### config.mk
export PLATFORM = asap7
export DESIGN_NAME = lut_neuron_loader_flat
export DESIGN_NICKNAME = d
export VERILOG_FILES = /design/src/rtl/lut_neuron_loader_if.sv /design/src/rtl/lut_neuron_loader.sv /design/src/flat_wrapper.sv
export SDC_FILE = /design/constraint.sdc
export NUM_CORES = 1
export LEC_CHECK = 0
export ABC_AREA = 1
export ABC_CLOCK_PERIOD_IN_PS = 300
export BUFFER_PORTS_ARGS = -buffer_cell BUFx2_ASAP7_75t_R
export CAP_MARGIN = 10
export CORE_ASPECT_RATIO = 1.25
export CORE_MARGIN = 3
export CORE_UTILIZATION = 65
export CORNER = TC
export CTS_BUF_LIST = BUFx8_ASAP7_75t_R
export DETAILED_ROUTE_END_ITERATION = 12
export GPL_ROUTABILITY_DRIVEN = 0
export PLACE_DENSITY_LB_ADDON = 0.2
export REMOVE_ABC_BUFFERS = 1
export SLEW_MARGIN = 0
export SYNTH_ARGS = -nofsm -noshare
export SYNTH_HDL_FRONTEND = slang
export SYNTH_SLANG_ARGS = --single-unit
### constraint.sdc
# times in ps, capacitances in fF
create_clock -name clk -period 300 [get_ports clk]
set_input_delay 30 -clock clk [delete_from_list [all_inputs] [get_ports clk]]
set_output_delay 30 -clock clk [all_outputs]
set_load 5 [all_outputs]
### src/rtl/lut_neuron_loader_if.sv
// lut_neuron_loader_if: config stream, status and lookup signals of the LUT neuron loader.
//   master : drives cfg_start/cfg_valid/cfg_data/cfg_last and in_valid/in_data
//   slave  : drives cfg_ready, load_done, load_err, out_valid, out_data
//   neuron n address = in_data[n*IN_BITS +: IN_BITS], result = out_data[n*OUT_BITS +: OUT_BITS]
interface lut_neuron_loader_if #(
  parameter int IN_BITS     = 6,
  parameter int OUT_BITS    = 1,
  parameter int NUM_NEURONS = 8
);
  logic                            cfg_start;
  logic                            cfg_valid;
  logic                            cfg_ready;
  logic [OUT_BITS-1:0]             cfg_data;
  logic                            cfg_last;
  logic                            load_done;
  logic                            load_err;
  logic                            in_valid;
  logic [NUM_NEURONS*IN_BITS-1:0]  in_data;
  logic                            out_valid;
  logic [NUM_NEURONS*OUT_BITS-1:0] out_data;

  modport master (
    output cfg_start, cfg_valid, cfg_data, cfg_last, in_valid, in_data,
    input  cfg_ready, load_done, load_err, out_valid, out_data
  );

  modport slave (
    input  cfg_start, cfg_valid, cfg_data, cfg_last, in_valid, in_data,
    output cfg_ready, load_done, load_err, out_valid, out_data
  );
endinterface

### src/rtl/lut_neuron_loader.sv
// lut_neuron_loader: runtime-loadable bank of LUT neurons.
//   Truth-table entries arrive on a valid/ready stream (neuron 0 entries 0..2**IN_BITS-1,
//   then neuron 1, ...) and are written into per-neuron distributed-RAM tables. Once a load
//   completes with cfg_last on the final entry, all neurons answer registered lookups in
//   parallel with 1-cycle latency.
// Ports:
//   clk, rst_n : single clock, synchronous active-low reset
//   bus        : lut_neuron_loader_if.slave (config stream, load status, lookup path)
// Optional feature, macro LUT_READBACK_EN:
//   rb_neuron/rb_addr in, rb_data out: registered table readback, any state, reset 0.

// One neuron: 2**IN_BITS x OUT_BITS table, single write port, registered lookup port.
module lut_neuron_lane #(
  parameter int IN_BITS  = 6,
  parameter int OUT_BITS = 1
) (
  input  logic                clk,
  input  logic                rst_n,
  input  logic                we,
  input  logic [IN_BITS-1:0]  waddr,
  input  logic [OUT_BITS-1:0] wdata,
  input  logic                re,
  input  logic [IN_BITS-1:0]  raddr,
  output logic [OUT_BITS-1:0] rdata
`ifdef LUT_READBACK_EN
  ,
  input  logic [IN_BITS-1:0]  peek_addr,
  output logic [OUT_BITS-1:0] peek_data
`endif
);
  logic [OUT_BITS-1:0] mem [2**IN_BITS];

  // table contents are deliberately not reset (distributed RAM)
  always_ff @(posedge clk)
    if (we) mem[waddr] <= wdata;

  // result holds its last value when no lookup fires
  always_ff @(posedge clk)
    if (!rst_n)  rdata <= '0;
    else if (re) rdata <= mem[raddr];

`ifdef LUT_READBACK_EN
  assign peek_data = mem[peek_addr];
`endif
endmodule

module lut_neuron_loader #(
  parameter int IN_BITS     = 6,
  parameter int OUT_BITS    = 1,
  parameter int NUM_NEURONS = 8
) (
  input logic                clk,
  input logic                rst_n,
  lut_neuron_loader_if.slave bus
`ifdef LUT_READBACK_EN
  ,
  input  logic [((NUM_NEURONS > 1) ? $clog2(NUM_NEURONS) : 1)-1:0] rb_neuron,
  input  logic [IN_BITS-1:0]  rb_addr,
  output logic [OUT_BITS-1:0] rb_data
`endif
);
  localparam int NW     = (NUM_NEURONS > 1) ? $clog2(NUM_NEURONS) : 1;
  localparam int STAGES = 1;
  localparam logic [IN_BITS-1:0] ENTRY_MAX  = '1;
  localparam logic [NW-1:0]      NEURON_MAX = NW'(NUM_NEURONS - 1);

  typedef enum logic [1:0] {S_EMPTY, S_LOAD, S_ACTIVE, S_ERROR} state_t;

  state_t                               state, state_nxt;
  logic [IN_BITS-1:0]                   entry_cnt;
  logic [NW-1:0]                        neuron_cnt;
  logic                                 xfer, at_final, lk_fire;
  logic [STAGES:0]                      vld_pipe;
  logic [NUM_NEURONS-1:0][OUT_BITS-1:0] lane_q;

  // cfg_start wins over everything: it suppresses the write and the lookup of its cycle
  assign xfer     = (state == S_LOAD) & bus.cfg_valid & ~bus.cfg_start;
  assign at_final = (neuron_cnt == NEURON_MAX) & (entry_cnt == ENTRY_MAX);
  assign lk_fire  = (state == S_ACTIVE) & bus.in_valid & ~bus.cfg_start;

  always_ff @(posedge clk)
    if (!rst_n) state <= S_EMPTY;
    else        state <= state_nxt;

  always_comb begin
    state_nxt     = state;
    bus.cfg_ready = 1'b0;
    bus.load_err  = 1'b0;
    case (state)
      S_LOAD: begin
        bus.cfg_ready = 1'b1;
        if (xfer) begin
          if (at_final)          state_nxt = bus.cfg_last ? S_ACTIVE : S_ERROR;
          else if (bus.cfg_last) state_nxt = S_ERROR;
        end
      end
      S_ERROR: bus.load_err = 1'b1;
      default: ;
    endcase
    if (bus.cfg_start) state_nxt = S_LOAD;
  end

  always_ff @(posedge clk)
    if (!rst_n || bus.cfg_start) begin
      entry_cnt  <= '0;
      neuron_cnt <= '0;
    end else if (xfer) begin
      entry_cnt <= entry_cnt + 1'b1;
      if (entry_cnt == ENTRY_MAX) neuron_cnt <= neuron_cnt + 1'b1;
    end

  always_ff @(posedge clk)
    if (!rst_n) bus.load_done <= 1'b0;
    else        bus.load_done <= xfer & at_final & bus.cfg_last;

  assign vld_pipe[0] = lk_fire;
  always_ff @(posedge clk)
    if (!rst_n) vld_pipe[STAGES:1] <= '0;
    else        vld_pipe[STAGES:1] <= vld_pipe[STAGES-1:0];
  assign bus.out_valid = vld_pipe[STAGES];

`ifdef LUT_READBACK_EN
  logic [NUM_NEURONS-1:0][OUT_BITS-1:0] peek_q;
`endif

  for (genvar n = 0; n < NUM_NEURONS; n++) begin : g_lane
    lut_neuron_lane #(.IN_BITS(IN_BITS), .OUT_BITS(OUT_BITS)) u_lane (
      .clk       (clk),
      .rst_n     (rst_n),
      .we        (xfer & (neuron_cnt == NW'(n))),
      .waddr     (entry_cnt),
      .wdata     (bus.cfg_data),
      .re        (lk_fire),
      .raddr     (bus.in_data[n*IN_BITS +: IN_BITS]),
      .rdata     (lane_q[n])
`ifdef LUT_READBACK_EN
      ,
      .peek_addr (rb_addr),
      .peek_data (peek_q[n])
`endif
    );
  end

  assign bus.out_data = lane_q;

`ifdef LUT_READBACK_EN
  // out-of-range neuron indices read as 0
  always_ff @(posedge clk)
    if (!rst_n)                        rb_data <= '0;
    else if (rb_neuron <= NEURON_MAX)  rb_data <= peek_q[rb_neuron];
    else                               rb_data <= '0;
`endif
endmodule

### src/flat_wrapper.sv
// flat-port wrapper written by rule: the top's interface ports become plain ports
module lut_neuron_loader_flat 
#(
  parameter int IN_BITS     = 6,
  parameter int OUT_BITS    = 1,
  parameter int NUM_NEURONS = 8
)
  (clk, rst_n, bus_cfg_start, bus_cfg_valid, bus_cfg_data, bus_cfg_last, bus_in_valid, bus_in_data, bus_cfg_ready, bus_load_done, bus_load_err, bus_out_valid, bus_out_data);
  lut_neuron_loader_if #(.IN_BITS(IN_BITS), .OUT_BITS(OUT_BITS), .NUM_NEURONS(NUM_NEURONS)) bus_i ();
  input logic clk;
  input logic rst_n;
  input wire logic [$bits(bus_i.cfg_start)-1:0] bus_cfg_start;
  input wire logic [$bits(bus_i.cfg_valid)-1:0] bus_cfg_valid;
  input wire logic [$bits(bus_i.cfg_data)-1:0] bus_cfg_data;
  input wire logic [$bits(bus_i.cfg_last)-1:0] bus_cfg_last;
  input wire logic [$bits(bus_i.in_valid)-1:0] bus_in_valid;
  input wire logic [$bits(bus_i.in_data)-1:0] bus_in_data;
  output wire logic [$bits(bus_i.cfg_ready)-1:0] bus_cfg_ready;
  output wire logic [$bits(bus_i.load_done)-1:0] bus_load_done;
  output wire logic [$bits(bus_i.load_err)-1:0] bus_load_err;
  output wire logic [$bits(bus_i.out_valid)-1:0] bus_out_valid;
  output wire logic [$bits(bus_i.out_data)-1:0] bus_out_data;
  assign bus_i.cfg_start = bus_cfg_start;
  assign bus_i.cfg_valid = bus_cfg_valid;
  assign bus_i.cfg_data = bus_cfg_data;
  assign bus_i.cfg_last = bus_cfg_last;
  assign bus_i.in_valid = bus_in_valid;
  assign bus_i.in_data = bus_in_data;
  assign bus_cfg_ready = bus_i.cfg_ready;
  assign bus_load_done = bus_i.load_done;
  assign bus_load_err = bus_i.load_err;
  assign bus_out_valid = bus_i.out_valid;
  assign bus_out_data = bus_i.out_data;
  lut_neuron_loader #(.IN_BITS(IN_BITS), .OUT_BITS(OUT_BITS), .NUM_NEURONS(NUM_NEURONS)) u_core (.clk(clk), .rst_n(rst_n), .bus(bus_i));
endmodule
# After elaboration in Yosys (flattened, before gate mapping)
# Memories as Yosys holds them, arrays and structs flattened. A register that Yosys moved wholly into a read port is not among the register bits.
# Cells that the tools add are included.
dict set report totals {
  elab_cells 87
  reg_bits 13
  ram_bits 512
  mem_count 8
  out_inout_bits 12
}
dict set report op_classes {
  eq_ne 11
  bitwise_logic 17
  addsub 2
  muxes 24
  reduce_logical 19
}
# name words word_bits rd rd_ports_with_merged_regs write_ports line
set mem_list {}
lappend mem_list {{u_core.g_lane[0].u_lane.mem} 64 1 1 1 1 lut_neuron_loader.sv:31} ;# logic [OUT_BITS-1:0] mem [2**IN_BITS];
lappend mem_list {{u_core.g_lane[1].u_lane.mem} 64 1 1 1 1 lut_neuron_loader.sv:31}
lappend mem_list {{u_core.g_lane[2].u_lane.mem} 64 1 1 1 1 lut_neuron_loader.sv:31}
lappend mem_list {{u_core.g_lane[3].u_lane.mem} 64 1 1 1 1 lut_neuron_loader.sv:31}
lappend mem_list {{u_core.g_lane[4].u_lane.mem} 64 1 1 1 1 lut_neuron_loader.sv:31}
lappend mem_list {{u_core.g_lane[5].u_lane.mem} 64 1 1 1 1 lut_neuron_loader.sv:31}
lappend mem_list {{+2 memories} -- -- -- -- -- --}
# operator n
set ops {}
lappend ops {{two-way mux 1 bit} 22}
lappend ops {{AND 1 bit} 15}
lappend ops {{equality test 3 bit, second input constant} 4}
lappend ops {{logical NOT 1 bit} 9}
lappend ops {{adder 6 x 1 -> 6 bit, second input constant} 1}
lappend ops {{equality test 3 x 2 -> 1 bit, second input constant} 2}
lappend ops {{equality test 6 bit, second input constant} 1}
lappend ops {{AND reduction 3 bit} 2}
lappend ops {{nonzero test 2 bit} 3}
lappend ops {{equality test 2 bit, second input constant} 2}
lappend ops {{two-way mux 2 bit} 2}
lappend ops {{adder 3 x 1 -> 3 bit, second input constant} 1}
lappend ops {{equality test 3 x 1 -> 1 bit, second input constant} 1}
lappend ops {{logical NOT 3 bit} 1}
lappend ops {{nonzero test 3 bit} 1}
lappend ops {{equality test 2 x 1 -> 1 bit, second input constant} 1}
lappend ops {{NOT 1 bit} 2}
lappend ops {{AND reduction 2 bit} 1}
lappend ops {{OR reduction 2 bit} 1}
lappend ops {{logical OR 1 bit} 1}

# Logic depth before layout (Yosys ltp)
# Gate-level depths: netlist of run 1.
dict set report depth {
  ltp_word 6
  ltp_mapped 11
}

# Hierarchy
# A second synthesis of run 1 with hierarchy kept.
dict set report hier_totals {
  hier_cells 3920
  hier_area_um2 457.462
}
# mod n_inst area_each_um2 seq_area_each_um2 cells_each
set by_module_without_submodules {}
lappend by_module_without_submodules {lut_neuron_lane 8 55.623 18.954 477}
lappend by_module_without_submodules {lut_neuron_loader 1 12.480 3.791 104}

# Worst setup path before layout of run 1
# OpenSTA, ideal clock, no wires.
dict set report synth_path {
  path_type {reg2reg}
  start {register u_core.state[1]}
  end {memory u_core.g_lane[6].u_lane.mem[55]}
  slack_ps -3.9
  t_required_ps 282.0
  period_less_slack_ps 303.9
  stages_incl_launch_ff 12
  arrival_time_ps 285.9
  cell_sequence {DFFHQNx1 INVx3 NOR2x2 NAND2x2 NOR2x2 BUFx12f AND3x2 BUFx12f BUFx12f NAND2x2 NAND2x1 OA21x2}
}
dict set report synth_between {
  elab_chain_len 6
}
# item line
set synth_lines {}
lappend synth_lines {{from (decl)} lut_neuron_loader.sv:69} ;# state_t state, state_nxt;
lappend synth_lines {{from (signal assigned)} lut_neuron_loader.sv:83} ;# else state <= state_nxt;
lappend synth_lines {{equality test 2 x 1 -> 1 bit} lut_neuron_loader.sv:77} ;# assign xfer = (state == S_LOAD) & bus.cfg_valid & ~bus.cfg_start;
lappend synth_lines {{AND 1 bit (2 in a row)} lut_neuron_loader.sv:77}
lappend synth_lines {{AND 1 bit} lut_neuron_loader.sv:130} ;# .we (xfer & (neuron_cnt == NW'(n))),
lappend synth_lines {{two-way mux 1 bit} lut_neuron_loader.sv:35} ;# if (we) mem[waddr] <= wdata;
lappend synth_lines {{two-way mux 1 bit (implied by the code)} lut_neuron_loader.sv:35}
lappend synth_lines {{to (decl)} lut_neuron_loader.sv:31}
# Every way passes these cells.

# Worst setup path in the final report of run 1
dict set report layout_path {
  start {register u_core.state[1]}
  end {memory u_core.g_lane[2].u_lane.mem[28]}
}
dict set report layout_between {
  elab_chain_len 6
}
# item line
set layout_lines {}
lappend layout_lines {{equality test 2 x 1 -> 1 bit} lut_neuron_loader.sv:77}
lappend layout_lines {{AND 1 bit (2 in a row)} lut_neuron_loader.sv:77}
lappend layout_lines {{AND 1 bit} lut_neuron_loader.sv:130}
lappend layout_lines {{two-way mux 1 bit} lut_neuron_loader.sv:35}
lappend layout_lines {{two-way mux 1 bit (implied by the code)} lut_neuron_loader.sv:35}
lappend layout_lines {{to (decl)} lut_neuron_loader.sv:31}
# Every way passes these cells.

==> metrics.log, run 1 <==
INFO  metric outcome = finished, violations left
INFO  metric violations_in_the_final_reports = negative setup slack
INFO  metric grtUsageTotal = 0.128
INFO  metric timing.critical_path.cells = INVx3 -> NOR2x2 -> NAND2x2 -> NOR2x2 -> BUFx3 -> AND3x2 -> BUFx4 -> NAND2x1 -> NAND2x1 -> OA21x2
INFO  metric worstSetupPathType = reg -> reg
INFO  metric pwr-share-clk = 0.404
INFO  metric route.detailed.wl_per_inst = 2.87 um
INFO  metric die_area = 0.00102 sq mm
INFO  metric timing.max_slew.rel_slack = 0.194
INFO  metric hpwl = 7530 um
INFO  metric post_synth_top_area_share = 0.357
INFO  metric detailroute.via_count = 31600
INFO  metric commonest_non_fill_non_tap_cell_in_the_layout = NAND2x1
INFO  metric synth_top_cells_by_area = DFFHQNx1 (36%), NAND2x1 (18%), OA21x2 (12%)
INFO  metric rr_worst_depth = 10
INFO  metric swShare = 0.248
INFO  metric p_leak = 469 nW
INFO  metric r2r_end = u_core.g_lane[2].u_lane.mem[28]
INFO  metric power.total = 4.24 mW
INFO  metric detail_route.drc_violations = 0
INFO  metric cts-htree-levels = 2
INFO  metric timing.critical_path.from_type = register
INFO  metric setup_slack_of_the_most_critical_reg_to_reg_path = -5 ps
INFO  metric netlist_instances = 3531
INFO  metric first_global_vias = 28400
INFO  metric numPlacedInstances = 3783
INFO  metric grt_max_degree = 103
INFO  metric worst_clock_skew = 6.29 ps
INFO  metric final_net_count = 3761
INFO  metric worst_slack = -5.04 ps
INFO  metric ctsLongestPathBuffers = 3
INFO  metric die_h = 34.9 um
INFO  metric report.final.slew_viol_count = 0
INFO  metric detailedRoute.firstPassIterationCount = 5
INFO  metric whs_path_depth = 6
INFO  metric initial_util = 0.658
INFO  metric core = 661 sq um
INFO  metric setup_viols_final = 27
INFO  metric comb_power_share = 0.099
INFO  metric grt_setup_unrepaired = true
INFO  metric wl_m3 = 5730 um
INFO  metric critical_path.slowest_cell = DFFHQNx1
INFO  metric timing.hold.ws = 5.01 ps
INFO  metric final-hold-violation-count = 0
INFO  metric drt-total-wl = 11400 um
INFO  metric timing.hold.worst_endpoint = u_core.g_lane[5].u_lane.rdata
INFO  metric worstPathArrival = 385 ps
INFO  metric tritoncts_num_sinks = 533
INFO  metric number_of_inserted_diodes = 0
INFO  metric die_width = 29.1 um
INFO  metric post_drt_via_cell_ratio = 7.96
INFO  metric critPathMaxStageDelay = 62 ps
INFO  metric synth_area_leader_cell = DFFHQNx1
INFO  metric vdd.ir_drop.worst = 4.38 mV
INFO  metric postSynthAreaPerCell = 0.123 sq um
INFO  metric globalRoute.totalOverflow = 0
INFO  metric io_pins = 67
INFO  metric worst_hold_path_type = in -> reg
INFO  metric cellPowerDensity = 8900 mW/mm^2
INFO  metric post-route-period-util = 1.02
INFO  metric layout.cells.non_filler = 3969
INFO  metric clock_tree_from_tritoncts = built
INFO  metric final_period_minus_worst_setup_slack = 305 ps
INFO  metric sequentialPowerShare = 0.497
INFO  metric cts_inserted_buffers = 61
INFO  metric placement.io_buffers = 66
INFO  metric detailroute.wirelength.m4 = 1550 um
INFO  metric path_clk_slew = 16 ps
INFO  metric route.layer.m2.wl = 3560 um
INFO  metric timing.critical_path.required = 380 ps
INFO  metric timing.fmax = 3280 MHz
INFO  metric syn_to_final_growth = 9.48%
INFO  metric drive_above_1_share = 0.312
INFO  metric worstSkewPairLatency = 93 ps
INFO  metric worstMarginPinSlew = 258 ps
INFO  metric ys_ff_latch = 533
INFO  metric root_buffer = BUFx8
INFO  metric synth.yosys.warnings = 1
INFO  metric most_frequent_cells_in_the_layout = NAND2x1 (868), DFFHQNx1 (533), OA21x2 (493), NOR2x1 (297), OAI21x1 (287)
INFO  metric internal_power = 3.19 mW
INFO  metric holdCritStartpoint = bus_in_data[34]
INFO  metric synth.yosys.seq_area_share = 0.357
INFO  metric post_synthesis_instance_area = 435 sq um
INFO  metric ys_types = 26
INFO  metric power.switching = 1.05 mW
INFO  metric num_rows = 106
INFO  metric timing.critical_path.fanout_max = 13
INFO  metric rr_startpoint = u_core.state[1]
INFO  metric endpoint_kind = register
INFO  metric count_of_nets_left_with_antenna_violations_after_detail_routing = 0
INFO  metric first_pass_grt_wire_length = 16400 um
INFO  metric number_of_drc_markers_in_iteration_0 = 411
INFO  metric maxCapViolations = 0
-- routing by layer --
metal / up-vias / track usage / part of all wire
M1: 11800 / - / -
M3: 2221 / 0.273 / 0.50
M4: 305 / 0.0383 / 0.14
M6: 0 / 0 / 0.00026
M2: 17300 / 0.269 / 0.31
M7: - / 0 / 0
M5: 6 / 0.0393 / 0.048
-- worst max path at each step --
stage	startpoint	cells past startpoint	end	slack [ps]
2_1_floorplan	bus_cfg_data	3	u_core.g_lane[5].u_lane.mem[13]	-314
3_3_place_gp	u_core.entry_cnt[0]	8	u_core.g_lane[3].u_lane.mem[25]	-3
3_5_place_dp	u_core.entry_cnt[0]	8	u_core.g_lane[0].u_lane.mem[25]	-5
4_1_cts	u_core.entry_cnt[0]	8	u_core.g_lane[2].u_lane.mem[28]	0.6
5_1_grt	u_core.state[1]	10	u_core.g_lane[2].u_lane.mem[28]	-8
6_report	u_core.state[1]	10	u_core.g_lane[2].u_lane.mem[28]	-5
-- cell type report --
type | instances | area (sq um)
fillers | 3331 | 185
clock buffers | 81 | 14.2
clock inverters | 33 | 1.71
well taps | 212 | 6.18
inverters | 200 | 8.94
repair buffers | 341 | 36.7
flip-flops and latches | 533 | 155
multi-input cells | 2569 | 253
-- timing repair --
item,CTS,global route
gates resized for setup,5,109
hold buffers,49,2
cloned,0,12
pin swaps,0,5
hold endpoints to repair,37,2
setup buffers,0,9
setup endpoints to repair,12,196
-- power by group through the flow --
stage	clock [mW]	combinational, mW	sequential, mW
after floorplan	0	0.248	2.18
after global placement	0	0.397	2.18
after detailed placement	0	0.400	2.18
after CTS	1.70	0.411	2.11
after global routing	1.77	0.433	2.11
final	1.71	0.418	2.11
-- registers in the layout (all words and copies together) (netlist names) --
name / count
u_core.g_lane.u_lane.mem: 512
u_core.g_lane.u_lane.rdata: 8
u_core.entry_cnt: 6
u_core.neuron_cnt: 3
u_core.state: 2
u_core.bus.load_done: 1
u_core.bus.out_valid: 1
-- worst max-delay path: cells and delay by family, from the launching register on --
family                 cells  cell delay, ps
flip-flops                 1              62
AO/OA/AOI/OAI              1              23
buffers and inverters      3              85
AND/OR/NAND/NOR            6             117
-- synth_stat cells --
cell,instances
NAND2x1,910
DFFHQNx1,533
OA21x2,493
NOR2x1,300
OAI21x1,287
AOI21x1,229
INVx1,197
BUFx2,170
AO21x1,138
OR2x2,89
NAND2x2,32
BUFx3,31
AND2x2,28
AO21x2,24
AND3x1,21
BUFx12f,17
OR3x1,8
BUFx6f,6
NOR2x2,6
BUFx4f,5
AND3x2,2
AOI211x1,1
INVx2,1
INVx3,1
INVx4,1
NAND3x1,1
-- cell families after synthesis --
kind of cell / after synthesis / share of synthesized area
buffers and inverters: 429 / 0.0686
AOI/OAI and AO/OA: 1172 / 0.288
and+or+nand+nor: 1397 / 0.286
DFF: 533 / 0.357
-- stage by stage --
stage	setup WS, ps	utilization	instance area, sq um	TNS [ps]
finish	-5.04	0.720	476	-47.6
global route	-8.20	0.720	476	-304
CTS	0.585	0.706	467	0
detailed placement	-5.40	0.677	448	-40.0
global placement	-3.13	0.677	448	-8.66
floorplan	-314	-	414	-105902
Note: power is estimated with default switching activity, not from simulation.
==> inputs of run 2 (changes only) <==
- ABC_AREA: 1 -> default
- ABC_CLOCK_PERIOD_IN_PS: 300 -> 350
- CORE_UTILIZATION: 65 -> 64
- clock period: 300 -> 350 ps (I/O delays scaled with it)
==> run 2 against run 1 <==
  * The flow now finishes without violations
  * First-iteration DRC count grew 130%
  * Count of clock-buffer cells in the layout shrank 6
  * Synthesized area decreased by 3.2%
  * Clock power shrank 20%
  * Routed wire length is 7.0% lower
  * Largest power group unchanged
==> metrics.log, run 2 <==
INFO  metric finished_layout_cell_area = 436 sq um
INFO  metric detailroute.via_count = 31000
INFO  metric io_pins = 67
INFO  metric num_rows = 105
INFO  metric detailroute.wirelength.m4 = 1530 um
INFO  metric critPathMaxStageDelay = 59 ps
INFO  metric final-hold-violation-count = 0
INFO  metric timing.critical_path.fanout_max = 69
INFO  metric vdd.ir_drop.worst = 2.92 mV
INFO  metric power.total = 3.41 mW
INFO  metric worstMarginPinSlew = 194 ps
INFO  metric route.layer.m2.wl = 3520 um
INFO  metric critical_path.slowest_cell = DFFHQNx1
INFO  metric worstSetupPathType = reg -> reg
INFO  metric first_global_vias = 27300
INFO  metric clock_tree_from_tritoncts = built
INFO  metric number_of_flip_flops_under_the_largest_register_name = 512
INFO  metric worst_clock_skew = 7.24 ps
INFO  metric timing.max_slew.rel_slack = 0.394
INFO  metric synth_top_cells_by_area = DFFHQNx1 (37%), NAND2x1 (9.7%), AND3x1 (9.6%)
INFO  metric top_register = u_core.g_lane.u_lane.mem
INFO  metric drt-total-wl = 10600 um
INFO  metric hpwl = 6900 um
INFO  metric r2r_end = u_core.g_lane[4].u_lane.mem[43]
INFO  metric final_core_util = 0.672
INFO  metric number_of_drc_markers_in_iteration_0 = 940
INFO  metric timing.fmax = 2910 MHz
INFO  metric root_buffer = BUFx8
INFO  metric worstPathArrival = 427 ps
INFO  metric synth_compound_area_frac = 0.215
INFO  metric grt_setup_unrepaired = false
INFO  metric die_area = 0.00100 sq mm
INFO  metric detailedRoute.firstPassIterationCount = 4
INFO  metric synth_comb_area_leader = simple AND/OR/NAND/NOR gates
INFO  metric place_area = 421 sq um
INFO  metric ys_types = 31
INFO  metric final_net_count = 3545
INFO  metric die_h = 34.7 um
INFO  metric yosys.area_share.adder = 0
INFO  metric post_synth_top_area_share = 0.369
INFO  metric drive_above_1_share = 0.286
INFO  metric most_frequent_cells_in_the_layout = DFFHQNx1 (533), NAND2x1 (466), AND3x1 (463), INVx1 (311), AO21x1 (297)
INFO  metric initial_util = 0.649
INFO  metric post_synthesis_instance_area = 421 sq um
INFO  metric final_period_minus_worst_setup_slack = 343 ps
INFO  metric detail_route.drc_violations = 0
INFO  metric outcome = finished, final reports clean
INFO  metric ctsLongestPathBuffers = 3
INFO  metric worst_hold_path_type = in -> reg
INFO  metric synth.yosys.seq_area_share = 0.369
INFO  metric netlist_instances = 3517
INFO  metric count_of_nets_left_with_antenna_violations_after_detail_routing = 0
INFO  metric synth_xor_xnor_area_share = 0.00114
INFO  metric worstSkewPairLatency = 94 ps
INFO  metric placement.io_buffers = 66
INFO  metric cts_inserted_buffers = 59
INFO  metric synthArstFlopShare = 0
INFO  metric die_width = 28.9 um
INFO  metric post-route-period-util = 0.981
INFO  metric largestRegisters = u_core.g_lane.u_lane.mem: 512 flops, u_core.g_lane.u_lane.rdata: 8 flops, u_core.entry_cnt: 6 flops
INFO  metric synth_commonest_cells = DFFHQNx1 (533), NAND2x1 (466), AND3x1 (464)
INFO  metric endpoint_kind = register
INFO  metric ys_ff_latch = 533
INFO  metric timing.hold.ws = 6.62 ps
INFO  metric post_drt_via_cell_ratio = 8.28
INFO  metric tritoncts_num_sinks = 533
INFO  metric first_pass_grt_wire_length = 15500 um
INFO  metric rr_worst_depth = 8
INFO  metric critical_path.endpoint = u_core.g_lane[4].u_lane.mem[43]
INFO  metric grtUsageTotal = 0.123
INFO  metric grt_max_degree = 101
INFO  metric synth_top_flop_cell = DFFHQNx1
INFO  metric report.final.slew_viol_count = 0
INFO  metric syn_to_final_growth = 3.54%
INFO  metric maxCapViolations = 0
INFO  metric timing.critical_path.from_type = register
INFO  metric timing.critical_path.cells = INVx2 -> OR4x1 -> NOR2x1 -> AND3x2 -> BUFx24 -> AND2x2 -> NOR2x1 -> AO21x1
INFO  metric synth_area_leader_cell = DFFHQNx1
INFO  metric cellPowerDensity = 7820 mW/mm^2
INFO  metric synth_simple_gate_area_share = 0.321
INFO  metric timing.critical_path.required = 433 ps
INFO  metric postSynthAreaPerCell = 0.120 sq um
INFO  metric synth.yosys.warnings = 1
INFO  metric rr_startpoint = u_core.state[1]
INFO  metric cts-htree-levels = 2
INFO  metric setup_slack_of_the_most_critical_reg_to_reg_path = 7 ps
INFO  metric globalRoute.totalOverflow = 0
INFO  metric crit_start = u_core.state[1]
INFO  metric number_of_inserted_diodes = 0
INFO  metric commonest_non_fill_non_tap_cell_in_the_layout = DFFHQNx1
INFO  metric p_leak = 433 nW
INFO  metric setup_viols_final = 0
INFO  metric core = 649 sq um
INFO  metric route.detailed.wl_per_inst = 2.83 um
INFO  metric critical-path-top-cell-by-count = NOR2x1
INFO  metric fin_setup_tns = 0 ps
INFO  metric synthMostInstantiatedCell = DFFHQNx1
INFO  metric path_clk_slew = 15 ps
INFO  metric wl_m3 = 5080 um
-- run 2: timing repair --
| item | 4_1_cts | 5_1_grt |
|---|---|---|
| setup endpoints to repair | 0 | 10 |
| hold buffers | 13 | 0 |
| hold endpoints to repair | 13 | 0 |
| setup buffers | 0 | 0 |
| gates resized for setup | 0 | 3 |
-- run 2: critical path: cells and delay by family (launching register included) --
| kind | cells | cell delay, ps |
|---|---|---|
| buffers and inverters | 2 | 47 |
| and+or+nand+nor | 5 | 172 |
| DFF | 1 | 59 |
| AOI/OAI and AO/OA | 1 | 24 |
-- run 2: worst min path at each step --
stage / startpoint / to / depth (start not counted)
floorplan: rst_n / u_core.bus.load_done / 1
global placement: u_core.g_lane[0].u_lane.mem[46] / u_core.g_lane[0].u_lane.mem[46] / 2
detailed placement: u_core.g_lane[3].u_lane.mem[50] / u_core.g_lane[3].u_lane.mem[50] / 2
CTS: bus_in_data[28] / u_core.g_lane[4].u_lane.rdata / 4
global route: bus_in_data[28] / u_core.g_lane[4].u_lane.rdata / 4
finish: bus_cfg_last / u_core.state[1] / 4
-- run 2: area by class of cell --
cell class	instances	area, sq um
clock buffers	75	13.1
clock inverters	25	1.15
fillers	3388	213
inverters	297	13.1
multi-input cells	2386	226
flip-flops and latches	533	155
well taps	210	6.12
repair buffers	213	20.9
-- run 2: power breakdown --
group,internal (mW),switching (mW)
Combinational,0.0963,0.133
Sequential,1.81,0.00168
Clock,0.734,0.637
Total,2.64,0.772
-- run 2: logic make-up (layout without fill, tap and decap cells) --
group | Yosys count | count (layout)
flip-flops | 533 | 533
AND/OR/NAND/NOR | 1528 | 1528
buffers and inverters | 598 | 610
AO/OA/AOI/OAI | 855 | 855
XOR/XNOR | 3 | 3
-- run 2: per-layer routing --
layer | vias up | GRT usage | share of wire
M4 | 256 | 0.0386 | 0.14
M3 | 2329 | 0.247 | 0.48
M7 | - | 0 | 0
M2 | 16600 | 0.273 | 0.33
M6 | 0 | 0 | 0.00075
M5 | 4 | 0.0367 | 0.044
M1 | 11700 | - | -
-- run 2: per-stage QoR --
stage,setup slack [ps],instances
6_report,6.53,3739
2_1_floorplan,-321,3216
3_3_place_gp,19.9,3626
4_1_cts,8.15,3739
3_5_place_dp,17.3,3626
5_1_grt,8.47,3739
==> inputs of run 3 (changes only) <==
- PLACE_DENSITY: default -> 0.82
- PLACE_DENSITY_LB_ADDON: 0.2 -> default
==> run 3 against run 2 <==
  * Critical path depth is the same
  * Global-route usage grew 0.26 points
  * Via count grew 2.6%
  * Non-clock buffer count shrank 1
  * Worst hold slack gained 1.3 ps
  * Combinational power is essentially flat
  * Power grew 2.1%
  * Routed wire length grew 2.6%
  * Critical path type unchanged
  * Critical endpoint is now u_core.g_lane[3].u_lane.mem[23]
  * Largest cell class unchanged
  * Largest power group unchanged
==> metrics.log, run 3 (synthesis gave the netlist of run 2 again) <==
INFO  metric timing.critical_path.required = 435 ps
INFO  metric syn_to_final_growth = 3.77%
INFO  metric worstMarginPinSlew = 173 ps
INFO  metric p_leak = 434 nW
INFO  metric first_pass_grt_wire_length = 15800 um
INFO  metric post-route-period-util = 0.998
INFO  metric maxCapViolations = 0
INFO  metric detail_route.drc_violations = 0
INFO  metric route.detailed.wl_per_inst = 2.90 um
INFO  metric root_buffer = BUFx8
INFO  metric grtUsageTotal = 0.125
INFO  metric critical-path-top-cell-by-count = NOR2x1
INFO  metric worstSkewPairLatency = 93 ps
INFO  metric final-hold-violation-count = 0
INFO  metric final_period_minus_worst_setup_slack = 349 ps
INFO  metric num_rows = 105
INFO  metric report.final.slew_viol_count = 0
INFO  metric critical_path.endpoint = u_core.g_lane[3].u_lane.mem[23]
INFO  metric timing.critical_path.from_type = register
INFO  metric globalRoute.totalOverflow = 0
INFO  metric hpwl = 7020 um
INFO  metric grt_setup_unrepaired = false
INFO  metric detailroute.wirelength.m4 = 1570 um
INFO  metric outcome = finished, final reports clean
INFO  metric worst_hold_path_type = in -> reg
INFO  metric clock_tree_from_tritoncts = built
INFO  metric tritoncts_num_sinks = 533
INFO  metric commonest_non_fill_non_tap_cell_in_the_layout = DFFHQNx1
INFO  metric most_frequent_cells_in_the_layout = DFFHQNx1 (533), NAND2x1 (466), AND3x1 (463), INVx1 (305), AO21x1 (297)
INFO  metric timing.fmax = 2860 MHz
INFO  metric rr_worst_depth = 8
INFO  metric critical_path.slowest_cell = DFFHQNx1
INFO  metric io_pins = 67
INFO  metric r2r_end = u_core.g_lane[3].u_lane.mem[23]
INFO  metric core = 649 sq um
INFO  metric grt_max_degree = 71
INFO  metric worst_clock_skew = 7.19 ps
INFO  metric post_drt_via_cell_ratio = 8.48
INFO  metric largestRegisters = u_core.g_lane.u_lane.mem: 512 flops, u_core.g_lane.u_lane.rdata: 8 flops, u_core.entry_cnt: 6 flops
INFO  metric final_net_count = 3544
INFO  metric number_of_flip_flops_under_the_largest_register_name = 512
INFO  metric path_clk_slew = 16 ps
INFO  metric cts-htree-levels = 2
INFO  metric number_of_drc_markers_in_iteration_0 = 1063
INFO  metric route.layer.m2.wl = 3490 um
INFO  metric timing.max_slew.rel_slack = 0.460
INFO  metric initial_util = 0.649
INFO  metric numPlacedInstances = 3622
INFO  metric setup_slack_of_the_most_critical_reg_to_reg_path = 0.7 ps
INFO  metric cellPowerDensity = 7960 mW/mm^2
INFO  metric timing.critical_path.fanout_max = 57
INFO  metric layout.cells.non_filler = 3747
INFO  metric crit_start = u_core.state[1]
INFO  metric placement.io_buffers = 66
INFO  metric vdd.ir_drop.worst = 2.88 mV
INFO  metric top_register = u_core.g_lane.u_lane.mem
INFO  metric drt-total-wl = 10900 um
INFO  metric number_of_inserted_diodes = 0
INFO  metric timing.critical_path.cells = INVx2 -> OR3x1 -> NOR2x1 -> AND3x1 -> BUFx6f -> AND2x2 -> NOR2x1 -> AO21x1
INFO  metric detailroute.via_count = 31800
INFO  metric worstPathArrival = 434 ps
INFO  metric die_h = 34.7 um
INFO  metric first_global_vias = 27700
INFO  metric endpoint_kind = register
INFO  metric fin_setup_tns = 0 ps
INFO  metric worstSetupPathType = reg -> reg
INFO  metric rr_startpoint = u_core.state[1]
INFO  metric count_of_nets_left_with_antenna_violations_after_detail_routing = 0
INFO  metric ctsLongestPathBuffers = 3
INFO  metric detailedRoute.firstPassIterationCount = 5
INFO  metric cts_inserted_buffers = 59
INFO  metric wl_m3 = 5380 um
INFO  metric drive_above_1_share = 0.289
INFO  metric die_area = 0.00100 sq mm
INFO  metric critPathMaxStageDelay = 59 ps
INFO  metric die_width = 28.9 um
INFO  metric setup_viols_final = 0
## run 3: cell types whose count changed in the layout (fill, tap and decap cells not counted), sizes merged
| cell | change |
|---|---|
| BUF | +3 |
| INV | +5 |
## run 3: layout make-up
cell class	count	area, sq um
Fill cell	3314	212
Sequential cell	533	155
Clock buffer	79	13.8
Inverter	297	13.1
Timing Repair Buffer	212	20.7
Clock inverter	30	1.60
Tap cell	210	6.12
Multi-Input combinational cell	2386	226
## run 3: what timing repair did
action                                  4_1_cts  5_1_grt
endpoints found under the setup margin        0       12
resized for setup                             0        4
setup buffers                                 0        0
hold buffers                                 16        0
hold endpoints to repair                     17        0
## run 3: through the flow
step / util / hold WS (ps) / area (sq um) / setup WS (ps) / power, mW
floorplan: - / 42.0 / 395 / -321 / 1.98
global placement: 0.648 / 64.8 / 420 / 20.9 / 2.09
detailed placement: 0.648 / 64.8 / 420 / 14.4 / 2.09
CTS: 0.673 / 3.54 / 437 / 9.22 / 3.47
global route: 0.673 / 4.25 / 437 / 2.10 / 3.53
finish: 0.673 / 7.94 / 437 / 0.726 / 3.48
## run 3: how the worst min path moves through the flow
stage / cells after the start / slack (ps) / end / startpoint
floorplan: 1 / 42 / u_core.bus.load_done / rst_n
global placement: 2 / 65 / u_core.g_lane[3].u_lane.mem[60] / u_core.g_lane[3].u_lane.mem[60]
detailed placement: 2 / 65 / u_core.g_lane[3].u_lane.mem[46] / u_core.g_lane[3].u_lane.mem[46]
CTS: 3 / 4 / u_core.bus.out_valid / bus_in_valid
global route: 3 / 4 / u_core.bus.out_valid / bus_in_valid
finish: 3 / 8 / u_core.bus.out_valid / bus_in_valid
## run 3: per-layer routing
layer  global-route usage  part of all wire  vias to the layer above
M6               0.000673            0.0028                       10
M5                 0.0302             0.036                       32
M1                      -                 -                    11800
M7                0.00128            0.0012                        -
M3                  0.262              0.49                     2605
M2                  0.274              0.32                    17000
M4                 0.0375              0.14                      318
## run 3: report_power, final
part / total, mW / internal [mW] / switching [mW]
registers: 1.81 / 1.81 / 0.00189
clock network: 1.44 / 0.779 / 0.663
logic: 0.230 / 0.0956 / 0.134
total: 3.48 / 2.68 / 0.799
## run 3: critical path, delay by kind of cell, from the launching register on
kind / cells / cell delay (ps)
AND/OR/NAND/NOR: 5 / 168
flip-flops: 1 / 59
buffers and inverters: 2 / 57
AO/OA/AOI/OAI: 1 / 24
